File: config.mk
export PLATFORM = ihp-sg13g2
export DESIGN_NAME = spi_burst_sequencer
export DESIGN_NICKNAME = d
export VERILOG_FILES = /design/src/rtl/spi_burst_sequencer.sv
export SDC_FILE = /design/constraint.sdc
export NUM_CORES = 1
export LEC_CHECK = 0
export BUFFER_PORTS_ARGS = -buffer_cell sg13g2_buf_2
export CAP_MARGIN = 20
export CORE_ASPECT_RATIO = 1.2
export CORE_MARGIN = 20
export CORE_UTILIZATION = 35
export CTS_CLUSTER_DIAMETER = 40
export DETAILED_ROUTE_END_ITERATION = 6
export RECOVER_POWER = 50
export SETUP_SLACK_MARGIN = 0.1
export SLEW_MARGIN = 20
export SYNTH_ARGS = -nofsm -noshare
export SYNTH_HDL_FRONTEND = slang
export SYNTH_SLANG_ARGS = --single-unit
File: constraint.sdc
create_clock -name clk -period 1.7 [get_ports clk]
set_input_delay 0.17 -clock clk [delete_from_list [all_inputs] [get_ports clk]]
set_output_delay 0.17 -clock clk [all_outputs]
set_load 0.01 [all_outputs]
File: src/rtl/spi_burst_sequencer.sv
// spi_burst_sequencer: byte-stream front end for the SPI master.
// TX bytes are buffered, then played one at a time into the master's
// work-enable/data inputs after a start pulse. Each byte completes once both
// send-finish and receive-finish have been seen. The received byte is then
// written into the RX FIFO.
//
// state | meaning
// IDLE  | waiting for start with a non-empty TX FIFO
// LOAD  | pop TX head into spi_data, one cycle
// XFER  | spi_work_en high, collecting send/receive finish pulses
// GAP   | spi_work_en low for GAP_CYCLES cycles between bytes
// DONE  | one-cycle done pulse, then back to IDLE

module spi_burst_sequencer #(
    parameter int FIFO_DEPTH = 16,
    parameter int FIFO_AW    = 4,
    parameter int GAP_CYCLES = 4,
    parameter int GAP_W      = 3
) (
    input  logic               clk,
    input  logic               rst,
    input  logic               tx_wr_en,
    input  logic [7:0]         tx_wr_data,
    output logic               tx_full,
    output logic [FIFO_AW:0]   tx_level,
    input  logic               start,
    output logic               busy,
    output logic               done,
    input  logic               rx_rd_en,
    output logic [7:0]         rx_rd_data,
    output logic               rx_empty,
    output logic [FIFO_AW:0]   rx_level,
    output logic               rx_overflow,
    output logic               spi_work_en,
    output logic [7:0]         spi_data,
    input  logic [7:0]         spi_rx_data,
    input  logic               spi_send_finish,
    input  logic               spi_receive_finish
);

    typedef enum logic [2:0] {IDLE, LOAD, XFER, GAP, DONE} state_t;

    localparam logic [FIFO_AW:0] DEPTH_L  = (FIFO_AW+1)'(FIFO_DEPTH);
    localparam logic [GAP_W-1:0] GAP_LAST = GAP_W'(GAP_CYCLES - 1);

    state_t               state;
    logic [FIFO_AW:0]     remaining;
    logic [GAP_W-1:0]     gap_cnt;
    logic                 send_seen;
    logic                 recv_seen;
    logic [7:0]           rx_capture;

    logic [7:0]           tx_mem [FIFO_DEPTH];
    logic [FIFO_AW-1:0]   tx_wr_ptr;
    logic [FIFO_AW-1:0]   tx_rd_ptr;
    logic [FIFO_AW:0]     tx_cnt;
    logic                 tx_push;
    logic                 tx_pop;

    logic [7:0]           rx_mem [FIFO_DEPTH];
    logic [FIFO_AW-1:0]   rx_wr_ptr;
    logic [FIFO_AW-1:0]   rx_rd_ptr;
    logic [FIFO_AW:0]     rx_cnt;
    logic                 rx_full;
    logic                 rx_push;
    logic                 rx_pop;

    logic                 send_now;
    logic                 recv_now;
    logic                 byte_done;
    logic [7:0]           rx_wr_byte;

    // Completion sees this cycle's pulses so a same-cycle pair finishes at once;
    // a byte arriving with the final pulse bypasses the capture register.
    always_comb begin
        send_now   = send_seen | spi_send_finish;
        recv_now   = recv_seen | spi_receive_finish;
        byte_done  = (state == XFER) && send_now && recv_now;
        rx_wr_byte = spi_receive_finish ? spi_rx_data : rx_capture;
    end

    // FIFO handshakes, status flags and first-word-fall-through read port
    always_comb begin
        tx_full    = (tx_cnt == DEPTH_L);
        tx_level   = tx_cnt;
        tx_push    = tx_wr_en && !tx_full;
        tx_pop     = (state == LOAD) && (tx_cnt != '0);
        rx_full    = (rx_cnt == DEPTH_L);
        rx_empty   = (rx_cnt == '0);
        rx_level   = rx_cnt;
        rx_push    = byte_done && !rx_full;
        rx_pop     = rx_rd_en && !rx_empty;
        rx_rd_data = rx_empty ? 8'h00 : rx_mem[rx_rd_ptr];
    end

    // TX storage write
    always_ff @(posedge clk) begin
        if (tx_push) tx_mem[tx_wr_ptr] <= tx_wr_data;
    end

    // TX pointers and occupancy; push and pop in one cycle cancel
    always_ff @(posedge clk) begin
        if (rst) begin
            tx_wr_ptr <= '0;
            tx_rd_ptr <= '0;
            tx_cnt    <= '0;
        end else begin
            if (tx_push) tx_wr_ptr <= tx_wr_ptr + 1'b1;
            if (tx_pop)  tx_rd_ptr <= tx_rd_ptr + 1'b1;
            case ({tx_push, tx_pop})
                2'b10:   tx_cnt <= tx_cnt + 1'b1;
                2'b01:   tx_cnt <= tx_cnt - 1'b1;
                default: tx_cnt <= tx_cnt;
            endcase
        end
    end

    // RX storage write
    always_ff @(posedge clk) begin
        if (rx_push) rx_mem[rx_wr_ptr] <= rx_wr_byte;
    end

    // RX pointers and occupancy; write and pop in one cycle cancel
    always_ff @(posedge clk) begin
        if (rst) begin
            rx_wr_ptr <= '0;
            rx_rd_ptr <= '0;
            rx_cnt    <= '0;
        end else begin
            if (rx_push) rx_wr_ptr <= rx_wr_ptr + 1'b1;
            if (rx_pop)  rx_rd_ptr <= rx_rd_ptr + 1'b1;
            case ({rx_push, rx_pop})
                2'b10:   rx_cnt <= rx_cnt + 1'b1;
                2'b01:   rx_cnt <= rx_cnt - 1'b1;
                default: rx_cnt <= rx_cnt;
            endcase
        end
    end

    // Burst sequencer with registered handshake outputs
    always_ff @(posedge clk) begin
        if (rst) begin
            state       <= IDLE;
            remaining   <= '0;
            gap_cnt     <= '0;
            send_seen   <= 1'b0;
            recv_seen   <= 1'b0;
            rx_capture  <= 8'h00;
            spi_work_en <= 1'b0;
            spi_data    <= 8'h00;
            busy        <= 1'b0;
            done        <= 1'b0;
            rx_overflow <= 1'b0;
        end else begin
            done <= 1'b0;
            if (byte_done && rx_full) rx_overflow <= 1'b1;
            case (state)
                IDLE: begin
                    // Byte count is frozen here so later pushes wait for the next burst
                    if (start && (tx_cnt != '0)) begin
                        remaining   <= tx_cnt;
                        rx_overflow <= 1'b0;
                        busy        <= 1'b1;
                        state       <= LOAD;
                    end
                end
                LOAD: begin
                    spi_data    <= tx_mem[tx_rd_ptr];
                    remaining   <= remaining - 1'b1;
                    spi_work_en <= 1'b1;
                    state       <= XFER;
                end
                XFER: begin
                    if (spi_receive_finish) rx_capture <= spi_rx_data;
                    if (byte_done) begin
                        send_seen   <= 1'b0;
                        recv_seen   <= 1'b0;
                        spi_work_en <= 1'b0;
                        gap_cnt     <= GAP_LAST;
                        state       <= GAP;
                    end else begin
                        send_seen <= send_now;
                        recv_seen <= recv_now;
                    end
                end
                GAP: begin
                    if (gap_cnt == '0) begin
                        if (remaining != '0) begin
                            state <= LOAD;
                        end else begin
                            done  <= 1'b1;
                            state <= DONE;
                        end
                    end else begin
                        gap_cnt <= gap_cnt - 1'b1;
                    end
                end
                DONE: begin
                    busy  <= 1'b0;
                    state <= IDLE;
                end
                default: state <= IDLE;
            endcase
        end
    end

endmodule

# Word level (Yosys, flattened, before mapping)
# Memories as Yosys holds them, arrays and structs flattened. A register that Yosys moved wholly into a read port is not among the register bits.
# Index checks and enable logic that the tools add are counted.
totals:
  in_bits: 23
  latch_bits: 0
  register_bits: 51
  memories: 2
  word_cells: 103
  ram_bits: 256
  out_inout_bits: 32
  romBits: 0
classes:
  n_reduce_logical: 28
  n_mux: 29
  mul: 0
  n_bitwise: 4
  div_mod_pow: 0
  n_lt_le_gt_ge: 0
  shifts: 0
  add_sub_neg: 10
  n_eq_ne: 14
memory_table:
  columns: ["name", "words", "word_bits", "read_ports", "rd_ports_with_merged_regs", "write_ports", "line_no", "rtl"]
  rows:
  - ["rx_mem", 16, 8, 1, 1, 1, "60", "logic [7:0] rx_mem [FIFO_DEPTH];"]
  - ["tx_mem", 16, 8, 1, 1, 1, "53", "logic [7:0] tx_mem [FIFO_DEPTH];"]
ops:
  columns: ["op", "n"]
  rows:
  - ["case mux 5 bit (2 select lines)", 3]
  - ["adder 4 x 1 -> 4 bit, second input constant", 4]
  - ["two-way mux 8 bit", 2]
  - ["two-way mux 3 bit", 5]
  - ["subtractor 5 x 1 -> 5 bit, second input constant", 3]
  - ["two-way mux 1 bit", 12]
  - ["case mux 3 bit (4 select lines)", 1]
  - ["nonzero test 2 bit", 6]
  - ["adder 5 x 1 -> 5 bit, second input constant", 2]
  - ["equality test 5 bit, second input constant", 2]
  - ["nonzero test 5 bit", 2]
  - ["logical AND 1 bit", 8]
  - ["two-way mux 4 bit", 2]
  - ["!= test 2 bit, second input constant", 4]
  - ["equality test 3 x 2 -> 1 bit, second input constant", 2]
  - ["logical NOT 3 bit", 2]
  - ["case mux 3 bit (2 select lines)", 1]
  - ["AND reduction 2 bit", 3]
  - ["AND reduction 3 bit", 2]
  - ["logical NOT 5 bit", 1]
  - ["two-way mux 5 bit", 1]
  - ["equality test 2 x 1 -> 1 bit, second input constant", 2]
  - ["equality test 2 bit, second input constant", 2]
  - ["case mux 1 bit (2 select lines)", 2]
  - ["7 further kinds", 11]

# Logic depth before layout (Yosys ltp)
# Gate-level depths: netlist of run 1.
depth:
  depth_word: 7
  ltp_mapped: 9
  ltp_nobuf: 6

# Worst setup path before layout of run 1
# Ideal clock, no wire load.
synth_path:
  path_type: "register -> register"
  start: "reg state[2]"
  end: "mem rx_mem[13][0]"
  n_path_buf: 4
  setup_time_ps: 118
  period_less_slack_ps: 1381
  t_required_ps: 1582
  path_slack_ps: 319
  arrival_ps: 1264
  stages_incl_launch_ff: 10
  cell_sequence: "dfrbpq_1 > buf_8 > nand2b_1 > buf_4 > nor4_2 > and4_1 > buf_2 > nand3_1 > buf_4 > mux2_1"
synth_between:
  elab_chain_cells: 6
synth_lines:
  columns: ["element", "line_no", "rtl"]
  rows:
  - ["from (decl)", "46", "state_t state;"]
  - ["from (signal assigned)", "143", "state <= IDLE;"]
  - ["from (signal assigned)", "164", "state <= LOAD;"]
  - ["from (signal assigned)", "171", "state <= XFER;"]
  - ["equality test 3 x 2 -> 1 bit", "78", "byte_done = (state == XFER) && send_now && recv_now;"]
  - ["logical AND 1 bit (2 in a row)", "78", null]
  - ["logical AND 1 bit", "91", "rx_push = byte_done && !rx_full;"]
  - ["two-way mux 1 bit", "120", "if (rx_push) rx_mem[rx_wr_ptr] <= rx_wr_byte;"]
  - ["two-way mux 1 bit (implied by the code)", "120", null]
  - ["to (decl)", "60", null]
# No other way between the ends.

# Worst setup path after layout of run 1
layout_path:
  start: "reg send_seen"
  end: "mem rx_mem[9][0]"
layout_between:
  elab_chain_cells: 6
layout_lines:
  columns: ["element", "line_no", "rtl"]
  rows:
  - ["from (decl)", "49", "logic send_seen;"]
  - ["from (signal assigned)", "182", "send_seen <= send_now;"]
  - ["bitwise OR 1 bit", "76", "send_now = send_seen | spi_send_finish;"]
  - ["logical AND 1 bit (2 in a row)", "78", null]
  - ["logical AND 1 bit", "91", null]
  - ["two-way mux 1 bit", "120", null]
  - ["two-way mux 1 bit (implied by the code)", "120", null]
# No other way between the ends.

==> results of run 1 <==
-- path summary, 6_finish.rpt --
| kind | start | end | slack, ns | cells after the start |
|---|---|---|---|---|
| setup / recovery | send_seen$_SDFFE_PP0P_ | rx_mem[9][0]$_DFFE_PP_ | 0.13 | 6 |
| setup reg to reg | send_seen$_SDFFE_PP0P_ | rx_mem[9][0]$_DFFE_PP_ | 0.13 | 6 |
| hold reg to reg | gap_cnt[2]$_SDFFE_PP0P_ | gap_cnt[2]$_SDFFE_PP0P_ | 0.28 | 2 |
| hold / removal | tx_wr_data[3] | tx_mem[0][3]$_DFFE_PP_ | 0.06 | 2 |
-- cells by family after synthesis --
logic type                Yosys count  synth area share (%)
xor gates and xnor gates           16                 0.837
other                               1                0.0262
and+or+nand+nor                   246                  7.76
DFF                               319                  56.3
muxes                             354                  28.8
AOI/OAI and AO/OA                  58                  2.03
buffers and inverters             146                  4.23
-- layer usage --
metal | track usage [%] | routed length, um | vias to the layer above
Metal3 | 9.18 | 19700 | 107
Metal4 | 0.00824 | 706 | 0
Metal2 | 15.6 | 27300 | 4291
Metal1 | - | - | 5058
Metal5 | 0 | 0 | -
-- cell type report --
| type | count | area share [%] |
|---|---|---|
| tie cells | 319 | 6.48 |
| multi-input cells | 674 | 30.6 |
| flip-flops and latches | 319 | 43.8 |
| repair buffers | 182 | 4.88 |
| inverters | 16 | 0.244 |
| clock inverters | 28 | 0.564 |
| clock buffers | 111 | 13.4 |
-- timing repair --
item                                    in CTS  in global routing
cloned                                       0                  0
endpoints found under the setup margin      21                158
pin swaps                                    2                  6
setup buffers                                3                 10
resized for setup                           28                 27
-- registers in the layout, indices dropped and copies added, names as in the netlist, 4 cells and up, named ones only --
register	cells
rx_rd_ptr	4
rx_wr_ptr	4
rx_mem	128
spi_data	8
remaining	5
tx_wr_ptr	4
rx_level	5
tx_rd_ptr	4
rx_capture	8
tx_level	5
tx_mem	128
-- stage by stage --
stage | total power [mW] | cells
2_1_floorplan | 13.3 | 1458
3_3_place_gp | 14.1 | 1497
3_5_place_dp | 14.1 | 1497
4_1_cts | 26.5 | 1639
5_1_grt | 27.1 | 1649
6_report | 26.3 | 1649
-- placed cells by master (no fill, tap or decap), types with 19 or more instances in the layout --
master    Yosys  routed
dfrbpq_1    319     314
mux4_1       78      78
buf_16        0     105
nand3_1      22      22
mux2_1      276     276
nor2_1       69      69
inv_1        16      29
a21oi_1      33      32
buf_2        36      48
buf_1        86     119
buf_8         2      19
nand2_1      58      51
tiehi         1     319
nor3_1       22      22
-- report_power, final --
group          total, mW  switching [mW]  internal (mW)
Sequential          11.4           0.288           11.2
Combinational       2.62            1.38           1.24
Clock               12.3            3.21           9.06
==> summary.txt, run 1 <==
Share of cells above drive strength 1 = 12.4%
Cell leakage power = 2900 nW
Vias = 9456
Final Critical Period = 1.57 ns
First-pass GRT wire length = 73.1 mm
Post-DP Area = 30400 um2
Reg clk slew, reported paths = 0.02 ns
Initial antenna violation count = 0
Diode count = 0
Routed WL = 47.7 mm
Final Hold Fails = 0
TritonCTS clock tree = built
Register area share after synthesis = 56.3%
Crit-path cells = nor2_1, buf_1, nor4_1, and4_1, nand2_1, mux2_1
Cell variety after synth = 33
Synth Warn # = 1
Worst-Skew Late Latency = 0.32 ns
Critical path required time = 1.89 ns
Tap cell count = 0
Hold crit path type = input port to flop
Largest net degree at the start of global routing = 17
RSZ-0062 raised after global routing = yes
Peak supply drop = 22.2 mV
Footprint of the multi-input gates = 10900 um2
Die Wd = 297 um
CP Max Fanout = 8
Most used flip-flop cell after synthesis = dfrbpq_1
Core area = 77700 um2
Post-Route Skew = 0.0101 ns
Final Cell Area = 35700 um2
First-pass DRT Iterations = 5
Vias in the first global route = 10200
Pins over their fanout limit = 1
Final setup TNS = 0 ns
Post-DRT Antenna Nets = 0
Mean number of vias per cell = 5.73
# DRC = 0
Dpl ws = 0.0362 ns
Post-layout util = 46.0%
Bufs and invs on worst path = 1
FILL cells = 4289
CP Class = flop to flop
Outcome = finished, violations left
Final setup violation count = 0
Count leader, synth = dfrbpq_1
Max Cap Viol = 0
Post-layout net count = 1618
Failing checks = fanout limit
PortBufs = 54
Commonest cells in the netlist = dfrbpq_1 (319), mux2_1 (276), buf_1 (86), mux4_1 (78), nor2_1 (69)
Final period util = 92.1%
H-tree Lvls = 4
Sequential cell area = 15600 um2
Synthesized instance count = 1140
Final worst slack = 0.134 ns
Area contributors post-synth = dfrbpq_1 (56%), mux2_1 (18%), mux4_1 (11%)
Crit. End Element = flop
Delay-heaviest family, CP = simple AND/OR/NAND/NOR gates
F_max = 639 MHz
Num ports = 55
Max_slew headroom = 80.8%
Crit path largest cell delay = 0.39 ns
Num CTS Buffers = 83
RePlAce Congestion = 0.476
Post-synthesis cell area = 27700 um2
Top-area cell type share of the netlist area = 56.3%
Die area = 103000 um2
Cell area power density = 738 nW/um2
Max-slew violation count = 0
Mean Syn Cell Area = 24.3 um2
CP arrival = 1.76 ns
CP Launch Type = flop
Hold slack = 0.0636 ns
Num rows = 80
Area Overhead vs Synth = 28.8%
Post-synth top area cell = dfrbpq_1
Seq cells post-synth = 319
Global route overflow = 0
Worst-case clock buffer depth = 3
Root Driver = buf_16
Hold-fix buffers, CTS = 0
Worst-Margin Slew = 0.482 ns
Post-DP HPWL = 35.2 mm
GR Util All Layers = 6.03%
Critical path's slowest cell = nand2_1
Initial Utilization = 35.7%
Clk sinks = 319
Die Y = 348 um
DRT iter0 DRCs = 383
WL/cell = 28.9 um
Power figures use the tool's default switching activity.
==> run 2, diff against run 1 <==
- SETUP_SLACK_MARGIN: 0.1 -> 0.3
==> run 2 against run 1 <==
Net effect:
- the run still ends with fanout limit unresolved
- combinational power increased by 2%
- power is 0.12% higher
- worst hold slack improved by 0.00059 ns
- clock power about the same
- critical path depth unchanged
- critical endpoint is now rx_rd_data[0]
- highest routed layer unchanged
==> summary.txt, run 2 (synthesized netlist as in run 1, its figures left out) <==
Switching pwr = 4.89 mW (+0.25%)
CP Max Fanout = 6 (-2)
Metal4 routed WL = 688 um (-2.5%)
CP arrival = 1.37 ns (-0.39 ns)
Worst-Skew Late Latency = 0.32 ns (about the same)
F_max = 649 MHz (+1.6%)
Final Cell Area = 35900 um2 (+0.56%)
Clock share of power = 46.5% (about the same)
Post-DP HPWL = 35.2 mm (unchanged)
Post-Route Skew = 0.00908 ns (-0.00105 ns)
Reg2reg start = tx_level[3]$_SDFFE_PP0P_
Post-layout util = 46.2% (+0.26 points)
Final period util = 90.6% (-1.4 points)
Final Critical Period = 1.54 ns (-0.0246 ns)
Reg power frac = 43.4% (about the same)
Routed WL = 48.2 mm (+0.93%)
Placed Cells = 1497 (unchanged)
DRT Metal2 WL = 27.7 mm (+1.4%)
Num rows = 80 (unchanged)
Die Y = 348 um (unchanged)
CP Launch Type = flop
Worst-case clock buffer depth = 3 (unchanged)
Core area = 77700 um2 (unchanged)
Most common cell after layout, fill and taps aside = tiehi
# DRC = 0 (unchanged)
First-pass GRT wire length = 73.8 mm (+0.92%)
CP Class = flop to primary output
Hold crit path type = input port to flop
Mean number of vias per cell = 5.67 (-1.1%)
FF-to-FF setup slack = 0.19 ns (+0.06 ns)
Share of cells above drive strength 1 = 13.2% (+0.73 points)
Failing checks = fanout limit
Num ports = 55 (unchanged)
Hold path start = tx_wr_data[4]
Comb pwr share = 10.1% (+0.2 points)
Power consumption = 26.4 mW (+0.12%)
Die Wd = 297 um (unchanged)
First-pass DRT Iterations = 4 (-1)
Cell leakage power = 2890 nW (-0.35%)
Post-layout net count = 1640 (+1.4%)
Metal3 routed WL = 19.8 mm (+0.36%)
Num CTS Buffers = 83 (unchanged)
Vias in the first global route = 10300 (+0.89%)
Final worst slack = 0.159 ns (+0.0246 ns)
Diode count = 0 (unchanged)
Critical path required time = 1.53 ns (-0.36 ns)
R2R cell count = 8 (+2)
FILL cells = 4272 (-0.40%)
Post-DRT Antenna Nets = 0 (unchanged)
Max_slew headroom = 80.4% (-0.36 points)
Final setup violation count = 0 (unchanged)
Pins over their fanout limit = 1 (unchanged)
Area Overhead vs Synth = 29.5%
Most frequent cells in the layout = tiehi (319), dfrbpq_1 (313), mux2_1 (276), buf_1 (132), buf_16 (102)
DRT iter0 DRCs = 359 (-6.3%)
RSZ-0062 raised after global routing = yes
Max Cap Viol = 0 (unchanged)
Sequential cell area = 15600 um2 (about the same)
GR Metal3 Demand/Resource = 9.18% (unchanged)
H-tree Lvls = 4 (unchanged)
Final Hold Fails = 0 (unchanged)
GR Util All Layers = 6.08% (+0.052 points)
Vias = 9481 (+0.26%)
Metal2 usage in global routing = 15.8% (+0.23 points)
Crit-path cells = buf_8, buf_8, mux4_1, mux4_1, and2_1, buf_2
Largest regs = rx_mem x128, tx_mem x128
Hold slack = 0.0642 ns (+0.000589 ns)
Largest net degree at the start of global routing = 17 (unchanged)
Initial Utilization = 35.7% (unchanged)
Critical path's slowest cell = mux4_1
WL/cell = 28.8 um (-0.39%)
Dpl ws = 0.0362 ns (unchanged)
Crit. End Element = primary output
Int Power = 21.5 mW (about the same)
Worst-Margin Slew = 0.491 ns (+0.00900 ns)
Die area = 103000 um2 (unchanged)
Clk sinks = 319 (unchanged)
RePlAce Congestion = 0.476 (unchanged)
Max-slew violation count = 0 (unchanged)
Post-DP Area = 30400 um2 (unchanged)
Root Driver = buf_16
Worst hold endpoint = tx_mem[0][4]$_DFFE_PP_
RR Endpoint = tx_mem[2][2]$_DFFE_PP_
Cell area power density = 734 nW/um2 (-0.44%)
Layout Cells excl Fill = 1671 (+1.3%)
Final setup TNS = 0 ns (unchanged)
PortBufs = 54 (unchanged)
Grt Metal4 use = 0.00824% (unchanged)
TritonCTS clock tree = built
Reg clk slew, reported paths = 0.02 ns (about the same)
Global route overflow = 0 (unchanged)
Busiest layer in global routing = Metal2
Sw Ratio = 18.5% (+0.025 points)
WHS Path Cells = 2 (unchanged)
Peak supply drop = 41.7 mV (+88%)
Footprint of the multi-input gates = 10900 um2 (+0.20%)
Tap cell count = 0 (unchanged)
Crit path largest cell delay = 0.26 ns (-0.13 ns)
Initial antenna violation count = 0 (unchanged)
Outcome = finished, violations left
## run 2: layout make-up
type                            count  area share [%]
Clock buffer                      111            13.4
Clock inverter                     28           0.561
Inverter                           16           0.243
Multi-Input combinational cell    674            30.5
Sequential cell                   319            43.6
Tie cell                          319            6.45
Timing Repair Buffer              204            5.35
## run 2: worst max path at each step
stage,endpoint,cells after the start,slack (ns),startpoint
floorplan,rx_mem[13][0]$_DFFE_PP_,9,0.32,state[2]$_SDFFE_PP0P_
global placement,rx_mem[14][6]$_DFFE_PP_,6,0.08,spi_receive_finish
detailed placement,rx_mem[14][0]$_DFFE_PP_,6,0.04,spi_receive_finish
CTS,rx_rd_data[7],6,0.11,flop
global route,rx_rd_data[3],6,0.03,rx_level[2]$_SDFFE_PP0P_
finish,rx_rd_data[0],6,0.16,flop
## run 2: timing repair
| item | CTS | global route |
|---|---|---|
| endpoints found under the setup margin | 239 | 192 |
| hold buffers | 0 | 0 |
| setup buffers | 17 | 18 |
| gates resized for setup | 58 | 30 |
| gates cloned | 0 | 0 |
| pin swaps | 10 | 8 |
## run 2: power groups by stage
| stage | sequential, mW | combinational, mW | clock (mW) |
|---|---|---|---|
| floorplan | 11.4 | 1.93 | 0 |
| global placement | 11.5 | 2.58 | 0 |
| detailed placement | 11.5 | 2.61 | 0 |
| CTS | 11.5 | 2.68 | 12.4 |
| global route | 11.5 | 2.95 | 12.7 |
| finish | 11.4 | 2.66 | 12.3 |
## run 2: critical path: cells and delay by family, from the launching register on
family                 cells  cell delay (ns)
and+or+nand+nor            1             0.08
DFF                        1             0.22
muxes                      2             0.47
buffers and inverters      3             0.29
## run 2: metal layers
layer	up-vias	part of all wire (%)
Metal4	0	1.4
Metal3	97	41
Metal1	5102	-
Metal5	-	0
Metal2	4282	58
